File: config.mk
export PLATFORM = ihp-sg13g2
export DESIGN_NAME = hamming_secded_decoder
export DESIGN_NICKNAME = d
export VERILOG_FILES = /design/src/rtl/hamming_pkg.sv /design/src/rtl/hamming_syndrome.sv /design/src/rtl/hamming_secded_decoder.sv
export SDC_FILE = /design/constraint.sdc
export NUM_CORES = 1
export LEC_CHECK = 0
export ABC_AREA = 1
export BUFFER_PORTS_ARGS = -buffer_cell sg13g2_buf_2
export CORE_ASPECT_RATIO = 0.75
export CORE_MARGIN = 30
export CORE_UTILIZATION = 50
export DETAILED_ROUTE_END_ITERATION = 6
export GPL_TIMING_DRIVEN = 0
export PLACE_DENSITY_LB_ADDON = 0.05
export SLEW_MARGIN = 15
export SYNTH_ARGS = -nofsm -noshare
export SYNTH_HDL_FRONTEND = slang
export SYNTH_HIERARCHICAL = 1
export SYNTH_SLANG_ARGS = --single-unit
File: constraint.sdc
create_clock -name clk -period 2 [get_ports clk]
set_input_delay 0 -clock clk [delete_from_list [all_inputs] [get_ports clk]]
set_output_delay 0 -clock clk [all_outputs]
set_load 0.01 [all_outputs]
File: src/rtl/hamming_pkg.sv
// Shared SEC-DED Hamming helpers: code geometry and error classification,
// used by the decoder and the matching encoder.
package hamming_pkg;

    typedef enum logic [1:0] {
        ERR_NONE,
        ERR_CORR,
        ERR_UNCORR
    } err_kind_e;

    // Smallest P with 2**P >= dataW + P + 1.
    function automatic int unsigned par_w(input int unsigned dataW);
        int unsigned p;
        p = 1;
        while ((32'd1 << p) < (dataW + p + 32'd1)) begin
            p = p + 1;
        end
        return p;
    endfunction

    function automatic logic is_pow2(input int unsigned pos);
        return (pos != 0) && ((pos & (pos - 32'd1)) == 0);
    endfunction

    // Position of data bit k: the k-th non-power-of-two position, counting from 3.
    function automatic int unsigned data_pos(input int unsigned k);
        int unsigned pos;
        pos = 2;
        for (int unsigned i = 0; i <= k; i++) begin
            pos = pos + 1;
            while (is_pow2(pos)) begin
                pos = pos + 1;
            end
        end
        return pos;
    endfunction

endpackage

File: src/rtl/hamming_syndrome.sv
// Combinational syndrome and overall parity of a SEC-DED Hamming codeword.
module hamming_syndrome
    import hamming_pkg::*;
#(
    parameter  int unsigned DATA_W = 8,
    localparam int unsigned PAR_W  = par_w(DATA_W),
    localparam int unsigned CW_W   = DATA_W + PAR_W + 1
) (
    input  logic [CW_W-1:0]  codeword,
    output logic [PAR_W-1:0] syndrome_c,
    output logic             overall_c
);

    // Syndrome bit k covers every position whose index has bit k set.
    always_comb begin
        syndrome_c = '0;
        for (int unsigned pos = 1; pos < CW_W; pos++) begin
            for (int unsigned k = 0; k < PAR_W; k++) begin
                if (pos[k]) begin
                    syndrome_c[k] = syndrome_c[k] ^ codeword[pos];
                end
            end
        end
    end

    assign overall_c = ^codeword;

endmodule

File: src/rtl/hamming_secded_decoder.sv
// Two-stage pipelined SEC-DED Hamming decoder with valid/ready stream,
// per-word status and saturating error counters.
module hamming_secded_decoder
    import hamming_pkg::*;
#(
    parameter  int unsigned DATA_W = 8,
    parameter  int unsigned CNT_W  = 16,
    localparam int unsigned PAR_W  = par_w(DATA_W),
    localparam int unsigned CW_W   = DATA_W + PAR_W + 1,
    localparam int unsigned POS_W  = PAR_W + 1
) (
    input  logic              clk,
    input  logic              rst_n,
    input  logic              in_valid,
    output logic              in_ready,
    input  logic [CW_W-1:0]   cw_in,
    output logic              out_valid,
    input  logic              out_ready,
    output logic [DATA_W-1:0] data_out,
    output logic              err_corr,
    output logic              err_uncorr,
    output logic [POS_W-1:0]  err_pos,
    input  logic              cnt_clr,
    output logic [CNT_W-1:0]  corr_cnt,
    output logic [CNT_W-1:0]  uncorr_cnt
);

    logic              s1Valid;
    logic [DATA_W-1:0] s1Data;
    logic [PAR_W-1:0]  s1Syn;
    logic              s1Ov;
    logic [DATA_W-1:0] s1DataNext;
    logic [PAR_W-1:0]  synC;
    logic              ovC;
    logic              adv2;
    logic              outFire;
    err_kind_e         kindC;
    logic [POS_W-1:0]  posC;
    logic [DATA_W-1:0] dataC;

    hamming_syndrome #(.DATA_W(DATA_W)) uSyndrome (
        .codeword   (cw_in),
        .syndrome_c (synC),
        .overall_c  (ovC)
    );

    assign adv2     = !out_valid || out_ready;
    assign in_ready = !s1Valid || adv2;
    assign outFire  = out_valid && out_ready;

    // Check bits are fully consumed by the syndrome, so stage 1 keeps only data positions.
    for (genvar k = 0; k < DATA_W; k++) begin : gData
        localparam int unsigned POS_K = data_pos(k);
        assign s1DataNext[k] = cw_in[POS_K];
        assign dataC[k]      = s1Data[k] ^ ((kindC == ERR_CORR) && (s1Syn == PAR_W'(POS_K)));
    end

    always_ff @(posedge clk or negedge rst_n) begin
        if (!rst_n) begin
            s1Valid <= 1'b0;
            s1Data  <= '0;
            s1Syn   <= '0;
            s1Ov    <= 1'b0;
        end else if (in_valid && in_ready) begin
            s1Valid <= 1'b1;
            s1Data  <= s1DataNext;
            s1Syn   <= synC;
            s1Ov    <= ovC;
        end else if (adv2) begin
            s1Valid <= 1'b0;
        end
    end

    // Syndrome 0 with odd parity points at position 0: corrected, data untouched.
    always_comb begin
        kindC = ERR_NONE;
        posC  = '0;
        if (s1Ov) begin
            if (32'(s1Syn) < CW_W) begin
                kindC = ERR_CORR;
                posC  = POS_W'(s1Syn);
            end else begin
                kindC = ERR_UNCORR;
            end
        end else if (s1Syn != '0) begin
            kindC = ERR_UNCORR;
        end
    end

    always_ff @(posedge clk or negedge rst_n) begin
        if (!rst_n) begin
            out_valid  <= 1'b0;
            data_out   <= '0;
            err_corr   <= 1'b0;
            err_uncorr <= 1'b0;
            err_pos    <= '0;
        end else if (adv2) begin
            out_valid <= s1Valid;
            if (s1Valid) begin
                data_out   <= dataC;
                err_corr   <= (kindC == ERR_CORR);
                err_uncorr <= (kindC == ERR_UNCORR);
                err_pos    <= posC;
            end
        end
    end

    // Clear beats a same-cycle increment; both counters stick at all-ones.
    always_ff @(posedge clk or negedge rst_n) begin
        if (!rst_n) begin
            corr_cnt   <= '0;
            uncorr_cnt <= '0;
        end else if (cnt_clr) begin
            corr_cnt   <= '0;
            uncorr_cnt <= '0;
        end else if (outFire) begin
            if (err_corr && (corr_cnt != '1)) begin
                corr_cnt <= corr_cnt + CNT_W'(1);
            end
            if (err_uncorr && (uncorr_cnt != '1)) begin
                uncorr_cnt <= uncorr_cnt + CNT_W'(1);
            end
        end
    end

endmodule

==> results of run 1 <==
## state kept, by name, summed over array words and instances, names as in the netlist, 4 cells and up
signal and flops:
s1Syn 4, data_out 8, err_pos 4, corr_cnt 16, s1Data 8, uncorr_cnt 16
## timing repair
action / CTS / global route
setup buffers: 1 / 13
resized for setup: 0 / 4
hold endpoints to repair: 16 / 0
hold buffers: 11 / 0
pin swaps: 2 / 9
setup endpoints to repair: 2 / 22
## metal layers
| metal | GRT usage | up-vias | part of all wire |
|---|---|---|---|
| Metal3 | 0.112 | 38 | 0.51 |
| Metal2 | 0.135 | 1408 | 0.48 |
| Metal5 | 0 | - | 0 |
| Metal4 | 0.000308 | 0 | 0.017 |
| Metal1 | - | 1623 | - |
## stage by stage
step                std cells  power [W]  TNS (ns)  instance area, um^2
finish                    537    0.00342         0                 7580
global route              537    0.00357   -0.0767                 7580
global placement          466    0.00245         0                 6680
CTS                       524    0.00345         0                 7460
floorplan                 401    0.00223         0                 6090
detailed placement        492    0.00248         0                 6870
## cells in the mapped netlist (6+ instances only)
cell type / instances
sg13g2_nand2_1: 65
sg13g2_nor3_1: 25
sg13g2_dfrbpq_1: 61
sg13g2_a21oi_1: 25
sg13g2_mux2_1: 8
sg13g2_xnor2_1: 29
sg13g2_o21ai_1: 7
sg13g2_nor3_2: 6
sg13g2_buf_1: 9
sg13g2_xor2_1: 7
sg13g2_nand2_2: 7
sg13g2_inv_1: 43
sg13g2_nand3_1: 39
sg13g2_nand4_1: 11
sg13g2_nor2_1: 41
## cell families after synthesis
group / Yosys count
muxes: 8
buffers and inverters: 59
AOI/OAI and AO/OA: 36
DFF: 61
and+or+nand+nor: 200
xor gates and xnor gates: 36
other: 1
## final cells by class
type / count / area, um^2
inverter: 43 / 234
tie: 1 / 7.26
timing repair buffer: 116 / 1080
fill: 666 / 4440
sequential: 61 / 2990
buffer: 16 / 149
multi-input combinational: 280 / 2710
clock buffer: 17 / 392
clock inverter: 3 / 16.3
## critical path, delay by kind of cell (launching register included)
family                 cells  cell delay, ns
AOI/OAI and AO/OA          1            0.06
DFF                        1            0.22
and+or+nand+nor            9            1.11
buffers and inverters      3            0.37
## power by group
group          switching, W  total, W  internal, W
Sequential        0.0000820   0.00195      0.00187
Clock              0.000348  0.000954     0.000606
Combinational      0.000295  0.000520     0.000225
Total              0.000725   0.00342      0.00270
## worst paths after layout
| path | from | endpoint | slack, ns | cells past startpoint |
|---|---|---|---|---|
| min in group asynchronous | rst_n | corr_cnt[13] | 0.18 | 3 |
| max reg2reg | corr_cnt[1] | corr_cnt[7] | 0.11 | 13 |
| min | cw_in[1] | s1Syn[0] | 0.14 | 6 |
| min reg2reg | err_pos[0] | err_pos[0] | 0.29 | 2 |
| max | corr_cnt[1] | corr_cnt[7] | 0.11 | 13 |
| max in group asynchronous | rst_n | err_corr | 1.44 | 4 |
==> metrics.sh, run 1 <==
STATUS='complete, but fails checks'
FAILING_CHECKS='max-fanout violations'
FLOORPLAN.ROWS=25
ROUTE.DETAILED.DRC=0
IR_DROP_uV=10400
DETAILROUTE.WIRELENGTH.METAL4_UM=222
DETAIL-ROUTE-ANTENNA-NETS=0
CRITPATHMAXSTAGEDELAY_NS=0.22
CRITICAL_PATH.STARTPOINT_TYPE='register'
SLEW_VIOL_FINAL=0
CORE_AREA_MM2=0.0120
SETUP_VIOL_COUNT_FINAL=0
REPORT.FINAL.HOLD_VIOL_COUNT=0
CELLLEAKAGEPOWER_nW=314
CRITPATHCAPTURETYPE='register'
FINAL_SETUP_MARGIN_NS=0.109
TRITONCTS='built'
TAPCELLCOUNT=0
CLOCKBUFFERDEPTH=2
GRT_PASS1_WL_UM=20100
CTS.SINKS=61
MIN_PERIOD_NS=1.89
SYN_TO_FINAL_GROWTH_PCT=24.4
HOLDCRITPATHCLASS='in -> reg'
DRIVE_ABOVE_1_SHARE=0.201
DETAILEDROUTE.FIRSTITERATIONVIOLATIONS=154
SYNTH_SEQUENTIAL_AREA_RATIO=0.491
SYNTHFLOPTYPE='sg13g2_dfrbpq_1'
TIMING.CLOCK.SKEW_NS=0.00486
WORST_PATH_MAX_DELAY_CELL='sg13g2_dfrbpq_1'
SYNTH_CELLS=401
NUMBER_OF_ANTENNA_VIOLATIONS_AT_THE_FIRST_CHECK_IN_GLOBAL_ROUTING=0
WS_PATH_TYPE='reg -> reg'
POSTSYNTHAREAPERCELL_UM2=15.2
FMAX_MHz=529
POST_SYNTH_AND_OR_NAND_NOR_AREA_FRACTION=0.279
CLK_PIN_SLEW_NS=0.03
LAYOUT.NETS=554
DIE_W_UM=187
TOTAL_GR_OVERFLOW=0
MAPPEDNETLISTNETS=419
WORST_SLEW_PIN_SLEW_NS=0.266
FINAL_CORE_UTIL=0.630
CELL_BY_CELL_LISTING_OF_THE_CRITICAL_PATH='nand2_2 -> nor3_2 -> nand4_1 -> buf_2 -> nor3_2 -> nand3_1 -> nor3_2 -> nand3_1 -> buf_2 -> buf_1 -> nand2_1 -> nand2_1 -> a21oi_1'
DR.PASS1.ITERS=4
POST_SYNTH_TOP_AREA_CELL='sg13g2_dfrbpq_1'
NUMCTSBUFFERS=17
DETAIL_ROUTE.WIRELENGTH.METAL2_UM=6290
WORST_EP_REQUIRED_TIME_NS=2.21
DR_TOTAL_VIAS=3069
FANOUT_VIOLATIONS=1
INSERTION_DELAY_NS=0.33
POST_SYNTH_MUX_AREA_SHARE=0.0238
GPL.FINAL_WEIGHTED_CONGESTION=0.512
GRT_USE_TOTAL=0.0613
SYNTH_AREA_LEADERS='sg13g2_dfrbpq_1, sg13g2_nand2_1, sg13g2_xnor2_1'
POST-PLACE-WS_NS=0.00533
WIRE_LENGTH_PER_CELL_UM=24.6
CAP_VIOL_MAX_COUNT=0
PERIOD_SHARE=0.946
SYNTH_XOR_XNOR_AREA_SHARE=0.0858
WIRELENGTH_UM=13200
PIN_COUNT_OF_THE_BIGGEST_NET_ENTERING_GLOBAL_ROUTING=17
ROOT_BUFFER='sg13g2_buf_4'
FLOORPLAN.DIE_AREA_MM2=0.0292
DETAILEDPLACEMENTHPWL_UM=10400
BUFFER_PORTS.INSERTED=65
POWER-PER-CELL-AREA_mW_PER_MM2=452
MOST_COMMON_CELL_AFTER_LAYOUT_FILL_AND_TAPS_ASIDE='sg13g2_buf_2'
SYNTH_SEQ_CELLS=61
CP_COMMON_CELL='sg13g2_nor3_2'
INSERTEDDIODECOUNT=0
FINAL_CELL_MIX='sg13g2_buf_2, sg13g2_nand2_1, sg13g2_dfrbpq_1, sg13g2_inv_1, sg13g2_buf_1'
DETAIL_ROUTE.VIAS_PER_CELL=5.72
IO_PINS=67
CP_DATA_ARRIVAL_TIME_NS=2.10
POST-SYNTH-TOP-AREA-FRACTION=0.491
FIRST_GLOBAL_VIAS=3141
ROUTED-WL-METAL3_UM=6680
DIE-HEIGHT_UM=156
TIMING.CRITICAL_PATH.FANOUT_MAX=8
YS_TYPES=25
SYN_AREA_MM2=0.00609
CTSHTREEMAXLEVEL=4
MAX_SLEW_MARGIN=0.894
STARTING_DENSITY_OF_THE_CORE=0.507
SYNTH-WARNING-COUNT=4
MAIN_COMBINATIONAL_CELL_FAMILY_BY_AREA_AFTER_SYNTHESIS='simple AND/OR/NAND/NOR gates'
WORST_HOLD_SLACK_NS=0.136
SYNTH-COMPOUND-AREA-SHARE=0.0563
Note: power is estimated with default switching activity, not from simulation.
==> inputs of run 2 (changes only) <==
--- a/config.mk
+++ b/config.mk
@@ -9,7 +9,7 @@
 export BUFFER_PORTS_ARGS = -buffer_cell sg13g2_buf_2
 export CORE_ASPECT_RATIO = 0.75
 export CORE_MARGIN = 30
-export CORE_UTILIZATION = 50
+export CORE_UTILIZATION = 40
 export DETAILED_ROUTE_END_ITERATION = 6
 export GPL_TIMING_DRIVEN = 0
 export PLACE_DENSITY_LB_ADDON = 0.05
==> metrics.sh, run 2 (synthesis gave the netlist of run 1 again) <==
FLOORPLAN.DIE_AREA_MM2=0.0338  # +16%
DETAIL-ROUTE-ANTENNA-NETS=0  # unchanged
CTS.SINKS=61  # unchanged
FIRST_GLOBAL_VIAS=3164  # +0.73%
PIN_COUNT_OF_THE_BIGGEST_NET_ENTERING_GLOBAL_ROUTING=17  # unchanged
DR.PASS1.ITERS=4  # unchanged
FANOUT_VIOLATIONS=1  # unchanged
WORST_SLEW_PIN_SLEW_NS=0.319  # +0.0526 ns
ROOT_BUFFER='sg13g2_buf_8'
DPL.CELL_COUNT=491  # -0.20%
CRITPATHMAXSTAGEDELAY_NS=0.21  # about the same
STARTING_DENSITY_OF_THE_CORE=0.405  # -0.102
TOTAL_GR_OVERFLOW=0  # unchanged
BUFFER_PORTS.INSERTED=65  # unchanged
IO_PINS=67  # unchanged
DETAILEDROUTE.FIRSTITERATIONVIOLATIONS=120  # -22%
DETAIL_ROUTE.WIRELENGTH.METAL2_UM=7040  # +12%
GRT_USE_TOTAL=0.0564  # -0.00487
DRIVE_ABOVE_1_SHARE=0.203  # +0.00215
HOLDCRITPATHCLASS='in -> reg'
WIRE_LENGTH_PER_CELL_UM=26.2  # +6.6%
WORST_PATH_MAX_DELAY_CELL='sg13g2_dfrbpq_2'
DETAILEDPLACEMENTHPWL_UM=11000  # +6.0%
DIE_W_UM=202  # +8.0%
MAX_SLEW_MARGIN=0.873  # -0.0210
FLOORPLAN.ROWS=28  # +12%
SETUP_VIOL_COUNT_FINAL=0  # unchanged
PATH_DELAY_FAMILY='simple AND/OR/NAND/NOR gates'
POWER-PER-CELL-AREA_mW_PER_MM2=514  # +14%
CRITPATHCAPTURETYPE='register'
CP_DATA_ARRIVAL_TIME_NS=2.15  # +0.05 ns
PERIOD_SHARE=0.986  # +0.0401
NUMBER_OF_ANTENNA_VIOLATIONS_AT_THE_FIRST_CHECK_IN_GLOBAL_ROUTING=0  # unchanged
ROUTED-WL-METAL3_UM=7240  # +8.5%
CELLLEAKAGEPOWER_nW=481  # +53%
SLEW_VIOL_FINAL=0  # unchanged
TOP_REGS='corr_cnt x16, uncorr_cnt x16'
GRT_PASS1_WL_UM=21200  # +5.4%
WORST-PATH-BUF-INV=11  # +8
CORE_AREA_MM2=0.0150  # +25%
CRITICAL_PATH.STARTPOINT_TYPE='register'
MULTI_INPUT_COMB_AREA_MM2=0.00272  # +0.40%
DIE-HEIGHT_UM=167  # +7.3%
WORST_EP_REQUIRED_TIME_NS=2.17  # -0.04 ns
FAILING_CHECKS='max-fanout violations'
STATUS='complete, but fails checks'
FINAL_CELL_MIX='sg13g2_buf_2, sg13g2_nand2_1, sg13g2_buf_1, sg13g2_dfrbpq_1, sg13g2_inv_1'
MIN_PERIOD_NS=1.97  # +0.0802 ns
SETUP.REG_TO_REG.WORST_SLACK_NS=0.03  # -0.08 ns
INSERTEDDIODECOUNT=0  # unchanged
CLK_PIN_SLEW_NS=0.03  # about the same
CLOCKBUFFERDEPTH=2  # unchanged
WS_PATH_TYPE='reg -> reg'
FINAL_CELLS=551  # +2.6%
SYN_TO_FINAL_GROWTH_PCT=32.2
FINAL_CORE_UTIL=0.535  # -0.0950
TIMING.CRITICAL_PATH.FANOUT_MAX=5  # -3
CTSHTREEMAXLEVEL=4  # unchanged
DETAILROUTE.WIRELENGTH.METAL4_UM=105  # -53%
CELL_BY_CELL_LISTING_OF_THE_CRITICAL_PATH='nand2_2 -> nor3_2 -> nand4_1 -> nor3_2 -> buf_1 -> buf_1 -> buf_1 -> buf_1 -> buf_1 -> buf_1 -> buf_1 -> buf_1 -> buf_1 -> buf_1 -> buf_1 -> nor2_1 -> nor3_2 -> nand2_1 -> nand2_1'
INSERTION_DELAY_NS=0.30  # -0.03 ns
CAP_VIOL_MAX_COUNT=0  # unchanged
CP_COMMON_CELL='sg13g2_buf_1'
TAPCELLCOUNT=0  # unchanged
FIN_SETUP_TNS_NS=0  # unchanged
TRITONCTS='built'
ROUTE.DETAILED.DRC=0  # unchanged
MOST_COMMON_CELL_AFTER_LAYOUT_FILL_AND_TAPS_ASIDE='sg13g2_buf_2'
UPPERMOST_LAYER_ROUTED='Metal5'
FMAX_MHz=507  # -4.1%
GPL.FINAL_WEIGHTED_CONGESTION=0.502  # -2.0%
NUMCTSBUFFERS=17  # unchanged
FINAL.FILL_COUNT=876  # +32%
WIRELENGTH_UM=14400  # +9.4%
DR_TOTAL_VIAS=3121  # +1.7%
LAYOUT.NETS=568  # +2.5%
DETAIL_ROUTE.VIAS_PER_CELL=5.66  # -0.89%
SEQUENTIAL_CELL_AREA_MM2=0.00299  # about the same
IR_DROP_uV=9560  # -8.5%
REPORT.FINAL.HOLD_VIOL_COUNT=0  # unchanged
TIMING.CLOCK.SKEW_NS=0.0106  # +0.00573 ns
## run 2: cell count changes in the layout (fill, tap and decap cells not counted)
cell,before,now
sg13g2_buf_16,0,16
sg13g2_buf_1,45,59
sg13g2_buf_8,17,3
sg13g2_buf_4,4,2
sg13g2_buf_2,72,73
sg13g2_dfrbpq_1,60,59
sg13g2_dfrbpq_2,1,2
sg13g2_dlygate4sd3_1,11,10
sg13g2_nand2_1,65,64
sg13g2_nand2_2,7,8
sg13g2_nor3_1,25,24
sg13g2_nor3_2,6,7
## run 2: area by class of cell
type | count | share of cell area
inverters | 43 | 0.0291
tie cells | 1 | 0.000901
repair buffers | 130 | 0.147
multi-input cells | 280 | 0.338
clock buffers | 17 | 0.0931
plain buffers | 16 | 0.0185
flip-flops and latches | 61 | 0.372
clock inverters | 3 | 0.00203
## run 2: worst register-to-register path: stages (launching register included)
cell and delay, ns:
sg13g2_dfrbpq_2 0.21, sg13g2_nand2_2 0.08, sg13g2_nor3_2 0.14, sg13g2_nand4_1 0.20, sg13g2_nor3_2 0.19, sg13g2_buf_1 0.11
sg13g2_buf_1 0.06, sg13g2_buf_1 0.07, sg13g2_buf_1 0.07, sg13g2_buf_1 0.07, sg13g2_buf_1 0.06, sg13g2_buf_1 0.08
sg13g2_buf_1 0.08, sg13g2_buf_1 0.07, sg13g2_buf_1 0.06, sg13g2_buf_1 0.07, sg13g2_nor2_1 0.05, sg13g2_nor3_2 0.08
sg13g2_nand2_1 0.07, sg13g2_nand2_1 0.04
## run 2: metal layers
layer   vias up  global-route usage
Metal5        -                   0
Metal4        4                   0
Metal3       32               0.105
Metal2     1427               0.122
Metal1     1658                   -
## run 2: power by group
group	internal (W)	switching [W]
clock network	0.00120	0.000452
logic	0.000229	0.000305
registers	0.00187	0.0000805
total	0.00330	0.000838
## run 2: final timing paths
path	depth (start not counted)	to	startpoint
max in group asynchronous	4	corr_cnt[1]	rst_n
max	19	corr_cnt[9]	corr_cnt[0]
min	5	s1Syn[3]	in_valid
min in group asynchronous	3	uncorr_cnt[2]	rst_n
min reg2reg	2	out_valid	s1Valid
max reg2reg	19	corr_cnt[9]	corr_cnt[0]
## run 2: stage by stage
| step | setup WS, ns | hold WS, ns | power (W) | area (um^2) |
|---|---|---|---|---|
| 2_1_floorplan | 0.437 | 0.0818 | 0.00223 | 6090 |
| 3_3_place_gp | 0.164 | 0.157 | 0.00246 | 6680 |
| 3_5_place_dp | -0.0493 | 0.157 | 0.00249 | 6860 |
| 4_1_cts | 0.0316 | 0.0281 | 0.00417 | 7820 |
| 5_1_grt | -0.0802 | 0.0537 | 0.00430 | 8050 |
| 6_report | 0.0287 | 0.0430 | 0.00414 | 8050 |
## run 2: what timing repair did
item	4_1_cts	5_1_grt
pin swaps	3	11
gates cloned	0	0
endpoints found under the setup margin	20	25
setup buffers	3	28
hold endpoints to repair	15	0
gates resized for setup	1	10
hold buffers	10	0
==> inputs of run 3 (changes only) <==
--- a/config.mk
+++ b/config.mk
@@ -6,12 +6,14 @@
 export NUM_CORES = 1
 export LEC_CHECK = 0
 export ABC_AREA = 1
+export ABC_CLOCK_PERIOD_IN_PS = 1700
 export BUFFER_PORTS_ARGS = -buffer_cell sg13g2_buf_2
 export CORE_ASPECT_RATIO = 0.75
 export CORE_MARGIN = 30
 export CORE_UTILIZATION = 40
 export DETAILED_ROUTE_END_ITERATION = 6
 export GPL_TIMING_DRIVEN = 0
+export MAX_ROUTING_LAYER = Metal4
 export PLACE_DENSITY_LB_ADDON = 0.05
 export SLEW_MARGIN = 15
 export SYNTH_ARGS = -nofsm -noshare
==> constraint.sdc (replaced) <==
create_clock -name clk -period 1.7 [get_ports clk]
set_input_delay 0 -clock clk [delete_from_list [all_inputs] [get_ports clk]]
set_output_delay 0 -clock clk [all_outputs]
set_load 0.01 [all_outputs]
==> metrics.sh, run 3 (synthesis gave the netlist of run 1 again) <==
MOST_COMMON_CELL_AFTER_LAYOUT_FILL_AND_TAPS_ASIDE='sg13g2_buf_1'
WORST_EP_REQUIRED_TIME_NS=1.87  # -0.30 ns
FIRST_GLOBAL_VIAS=3290  # +4.0%
DETAILEDROUTE.FIRSTITERATIONVIOLATIONS=137  # +14%
HOLDCRITPATHCLASS='in -> reg'
POWER-PER-CELL-AREA_mW_PER_MM2=588  # +14%
DESIGN_AREA_MM2=0.00838  # +4.1%
FMAX_MHz=625  # +23%
TAPCELLCOUNT=0  # unchanged
CTSHTREEMAXLEVEL=4  # unchanged
FLOORPLAN.ROWS=28  # unchanged
REPORT.FINAL.HOLD_VIOL_COUNT=0  # unchanged
DETAILEDPLACEMENTHPWL_UM=11000  # unchanged
GRT_PASS1_WL_UM=22000  # +3.7%
CRITICAL_PATH.STARTPOINT_TYPE='register'
TOTAL_GR_OVERFLOW=0  # unchanged
WORST_SLEW_PIN_SLEW_NS=0.344  # +0.0256 ns
FINAL_CELLS=574  # +4.2%
TIMING.CLOCK.SKEW_NS=0.00879  # -0.00180 ns
SYN_TO_FINAL_GROWTH_PCT=37.6
FANOUT_VIOLATIONS=1  # unchanged
DETAIL-ROUTE-ANTENNA-NETS=0  # unchanged
CTS.SINKS=61  # unchanged
DIE-HEIGHT_UM=167  # unchanged
MAX_SLEW_MARGIN=0.863  # -0.0102
MIN_PERIOD_NS=1.60  # -0.371 ns
INSERTEDDIODECOUNT=0  # unchanged
TIMING.HOLD.WORST_PATH_DEPTH=5  # unchanged
GRT_SETUP_UNREPAIRED='true'
CLOCKBUFFERDEPTH=2  # unchanged
UPPERMOST_LAYER_ROUTED='Metal4'
SETUP_VIOL_COUNT_FINAL=0  # unchanged
CRITPATHMAXSTAGEDELAY_NS=0.20  # about the same
SLEW_VIOL_FINAL=0  # unchanged
WIRELENGTH_UM=14700  # +1.7%
NUMCTSBUFFERS=17  # unchanged
IO_PINS=67  # unchanged
GRT_USE_TOTAL=0.0810  # +0.0246
SETUP.REG_TO_REG.WORST_SLACK_NS=0.1  # +0.07 ns
WORST_PATH_MAX_DELAY_CELL='sg13g2_dfrbpq_2'
GPL.FINAL_WEIGHTED_CONGESTION=0.619  # +23%
IR_DROP_uV=17500  # +83%
FAILING_CHECKS='max-fanout violations'
TIMING.CRITICAL_PATH.FANOUT_MAX=8  # +3
ROOT_BUFFER='sg13g2_buf_8'
DPL.CELL_COUNT=491  # unchanged
FF2FF_PATH_DEPTH=14  # -5
DRIVE_ABOVE_1_SHARE=0.216  # +0.0128
PLACEMENT.CELL_AREA_MM2=0.00686  # unchanged
DETAIL_ROUTE.WIRELENGTH.METAL2_UM=6820  # -3.2%
PIN_COUNT_OF_THE_BIGGEST_NET_ENTERING_GLOBAL_ROUTING=17  # unchanged
BUFFER_PORTS.INSERTED=65  # unchanged
ROUTE.DETAILED.DRC=0  # unchanged
DETAIL_ROUTE.VIAS_PER_CELL=5.60  # -1.2%
CELL_BY_CELL_LISTING_OF_THE_CRITICAL_PATH='nand2_2 -> nor3_2 -> nand4_1 -> buf_2 -> nor3_2 -> nand3_1 -> nor3_2 -> nand3_1 -> buf_8 -> buf_16 -> buf_16 -> nand2_2 -> nand2_2 -> a21oi_2'
DR.PASS1.ITERS=4  # unchanged
INSERTION_DELAY_NS=0.29  # about the same
CLK_PIN_SLEW_NS=0.03  # about the same
LAYOUT.NETS=591  # +4.0%
CP_DATA_ARRIVAL_TIME_NS=1.77  # -0.38 ns
DR_TOTAL_VIAS=3212  # +2.9%
CRITPATHCAPTURETYPE='register'
CAP_VIOL_MAX_COUNT=0  # unchanged
DETAILROUTE.WIRELENGTH.METAL4_UM=420  # +300%
CORE_AREA_MM2=0.0150  # unchanged
CELLLEAKAGEPOWER_nW=469  # -2.4%
FINAL_CELL_MIX='sg13g2_buf_1, sg13g2_buf_2, sg13g2_nand2_1, sg13g2_dfrbpq_1, sg13g2_inv_1'
NUMBER_OF_ANTENNA_VIOLATIONS_AT_THE_FIRST_CHECK_IN_GLOBAL_ROUTING=0  # unchanged
STATUS='complete, but fails checks'
DIE_W_UM=202  # unchanged
STARTING_DENSITY_OF_THE_CORE=0.405  # unchanged
PERIOD_SHARE=0.941  # -0.0445
FINAL_CORE_UTIL=0.557  # +0.0220
FLOORPLAN.DIE_AREA_MM2=0.0338  # unchanged
WS_PATH_TYPE='reg -> reg'
ROUTED-WL-METAL3_UM=7430  # +2.5%
TRITONCTS='built'
TOP_REGS='corr_cnt x16, uncorr_cnt x16'
WIRE_LENGTH_PER_CELL_UM=25.6  # -2.4%
-- run 3: final timing paths --
path / from / end
max in group asynchronous: rst_n / uncorr_cnt[0]
min: in_valid / s1Syn[3]
max: uncorr_cnt[0] / uncorr_cnt[6]
max reg2reg: uncorr_cnt[0] / uncorr_cnt[6]
min reg2reg: s1Valid / out_valid
min in group asynchronous: rst_n / corr_cnt[3]
-- run 3: worst max-delay path, delay by kind of cell, from the launching register on --
kind	cells	cell delay, ns
and+or+nand+nor	9	0.85
buffers and inverters	4	0.38
AOI/OAI and AO/OA	1	0.06
DFF	1	0.20
-- run 3: routing by layer --
metal	vias to the layer above	GRT usage
Metal3	69	0.109
Metal1	1707	-
Metal4	0	0
Metal5	-	-
Metal2	1436	0.126
-- run 3: area by class of cell --
cell class,instances,area [um^2]
fillers,853,6660
clock inverters,3,16.3
repair buffers,153,1440
inverters,43,236
multi-input cells,280,2740
flip-flops and latches,61,3000
clock buffers,17,749
plain buffers,16,194
tie cells,1,7.26
-- run 3: repair_timing --
item | in CTS | in global routing
resized for setup | 16 | 17
setup buffers | 28 | 29
setup endpoints to repair | 31 | 30
endpoints found under the hold margin | 15 | 0
hold buffers | 10 | 0
pin swaps | 11 | 19
-- run 3: metrics by stage --
stage / setup TNS (ns) / total power, W / setup slack, ns / hold WS (ns)
3_5_place_dp: -7.66 / 0.00293 / -0.349 / 0.157
6_report: 0 / 0.00493 / 0.100 / 0.0464
3_3_place_gp: -3.09 / 0.00289 / -0.136 / 0.157
4_1_cts: 0 / 0.00492 / 0.0103 / 0.0281
2_1_floorplan: 0 / 0.00262 / 0.137 / 0.0818
5_1_grt: -0.0346 / 0.00513 / -0.00890 / 0.0536
-- run 3: report_power, final --
group          switching, W  internal [W]
Clock              0.000528       0.00141
Sequential        0.0000921       0.00220
Combinational      0.000379      0.000313
Total              0.000999       0.00393
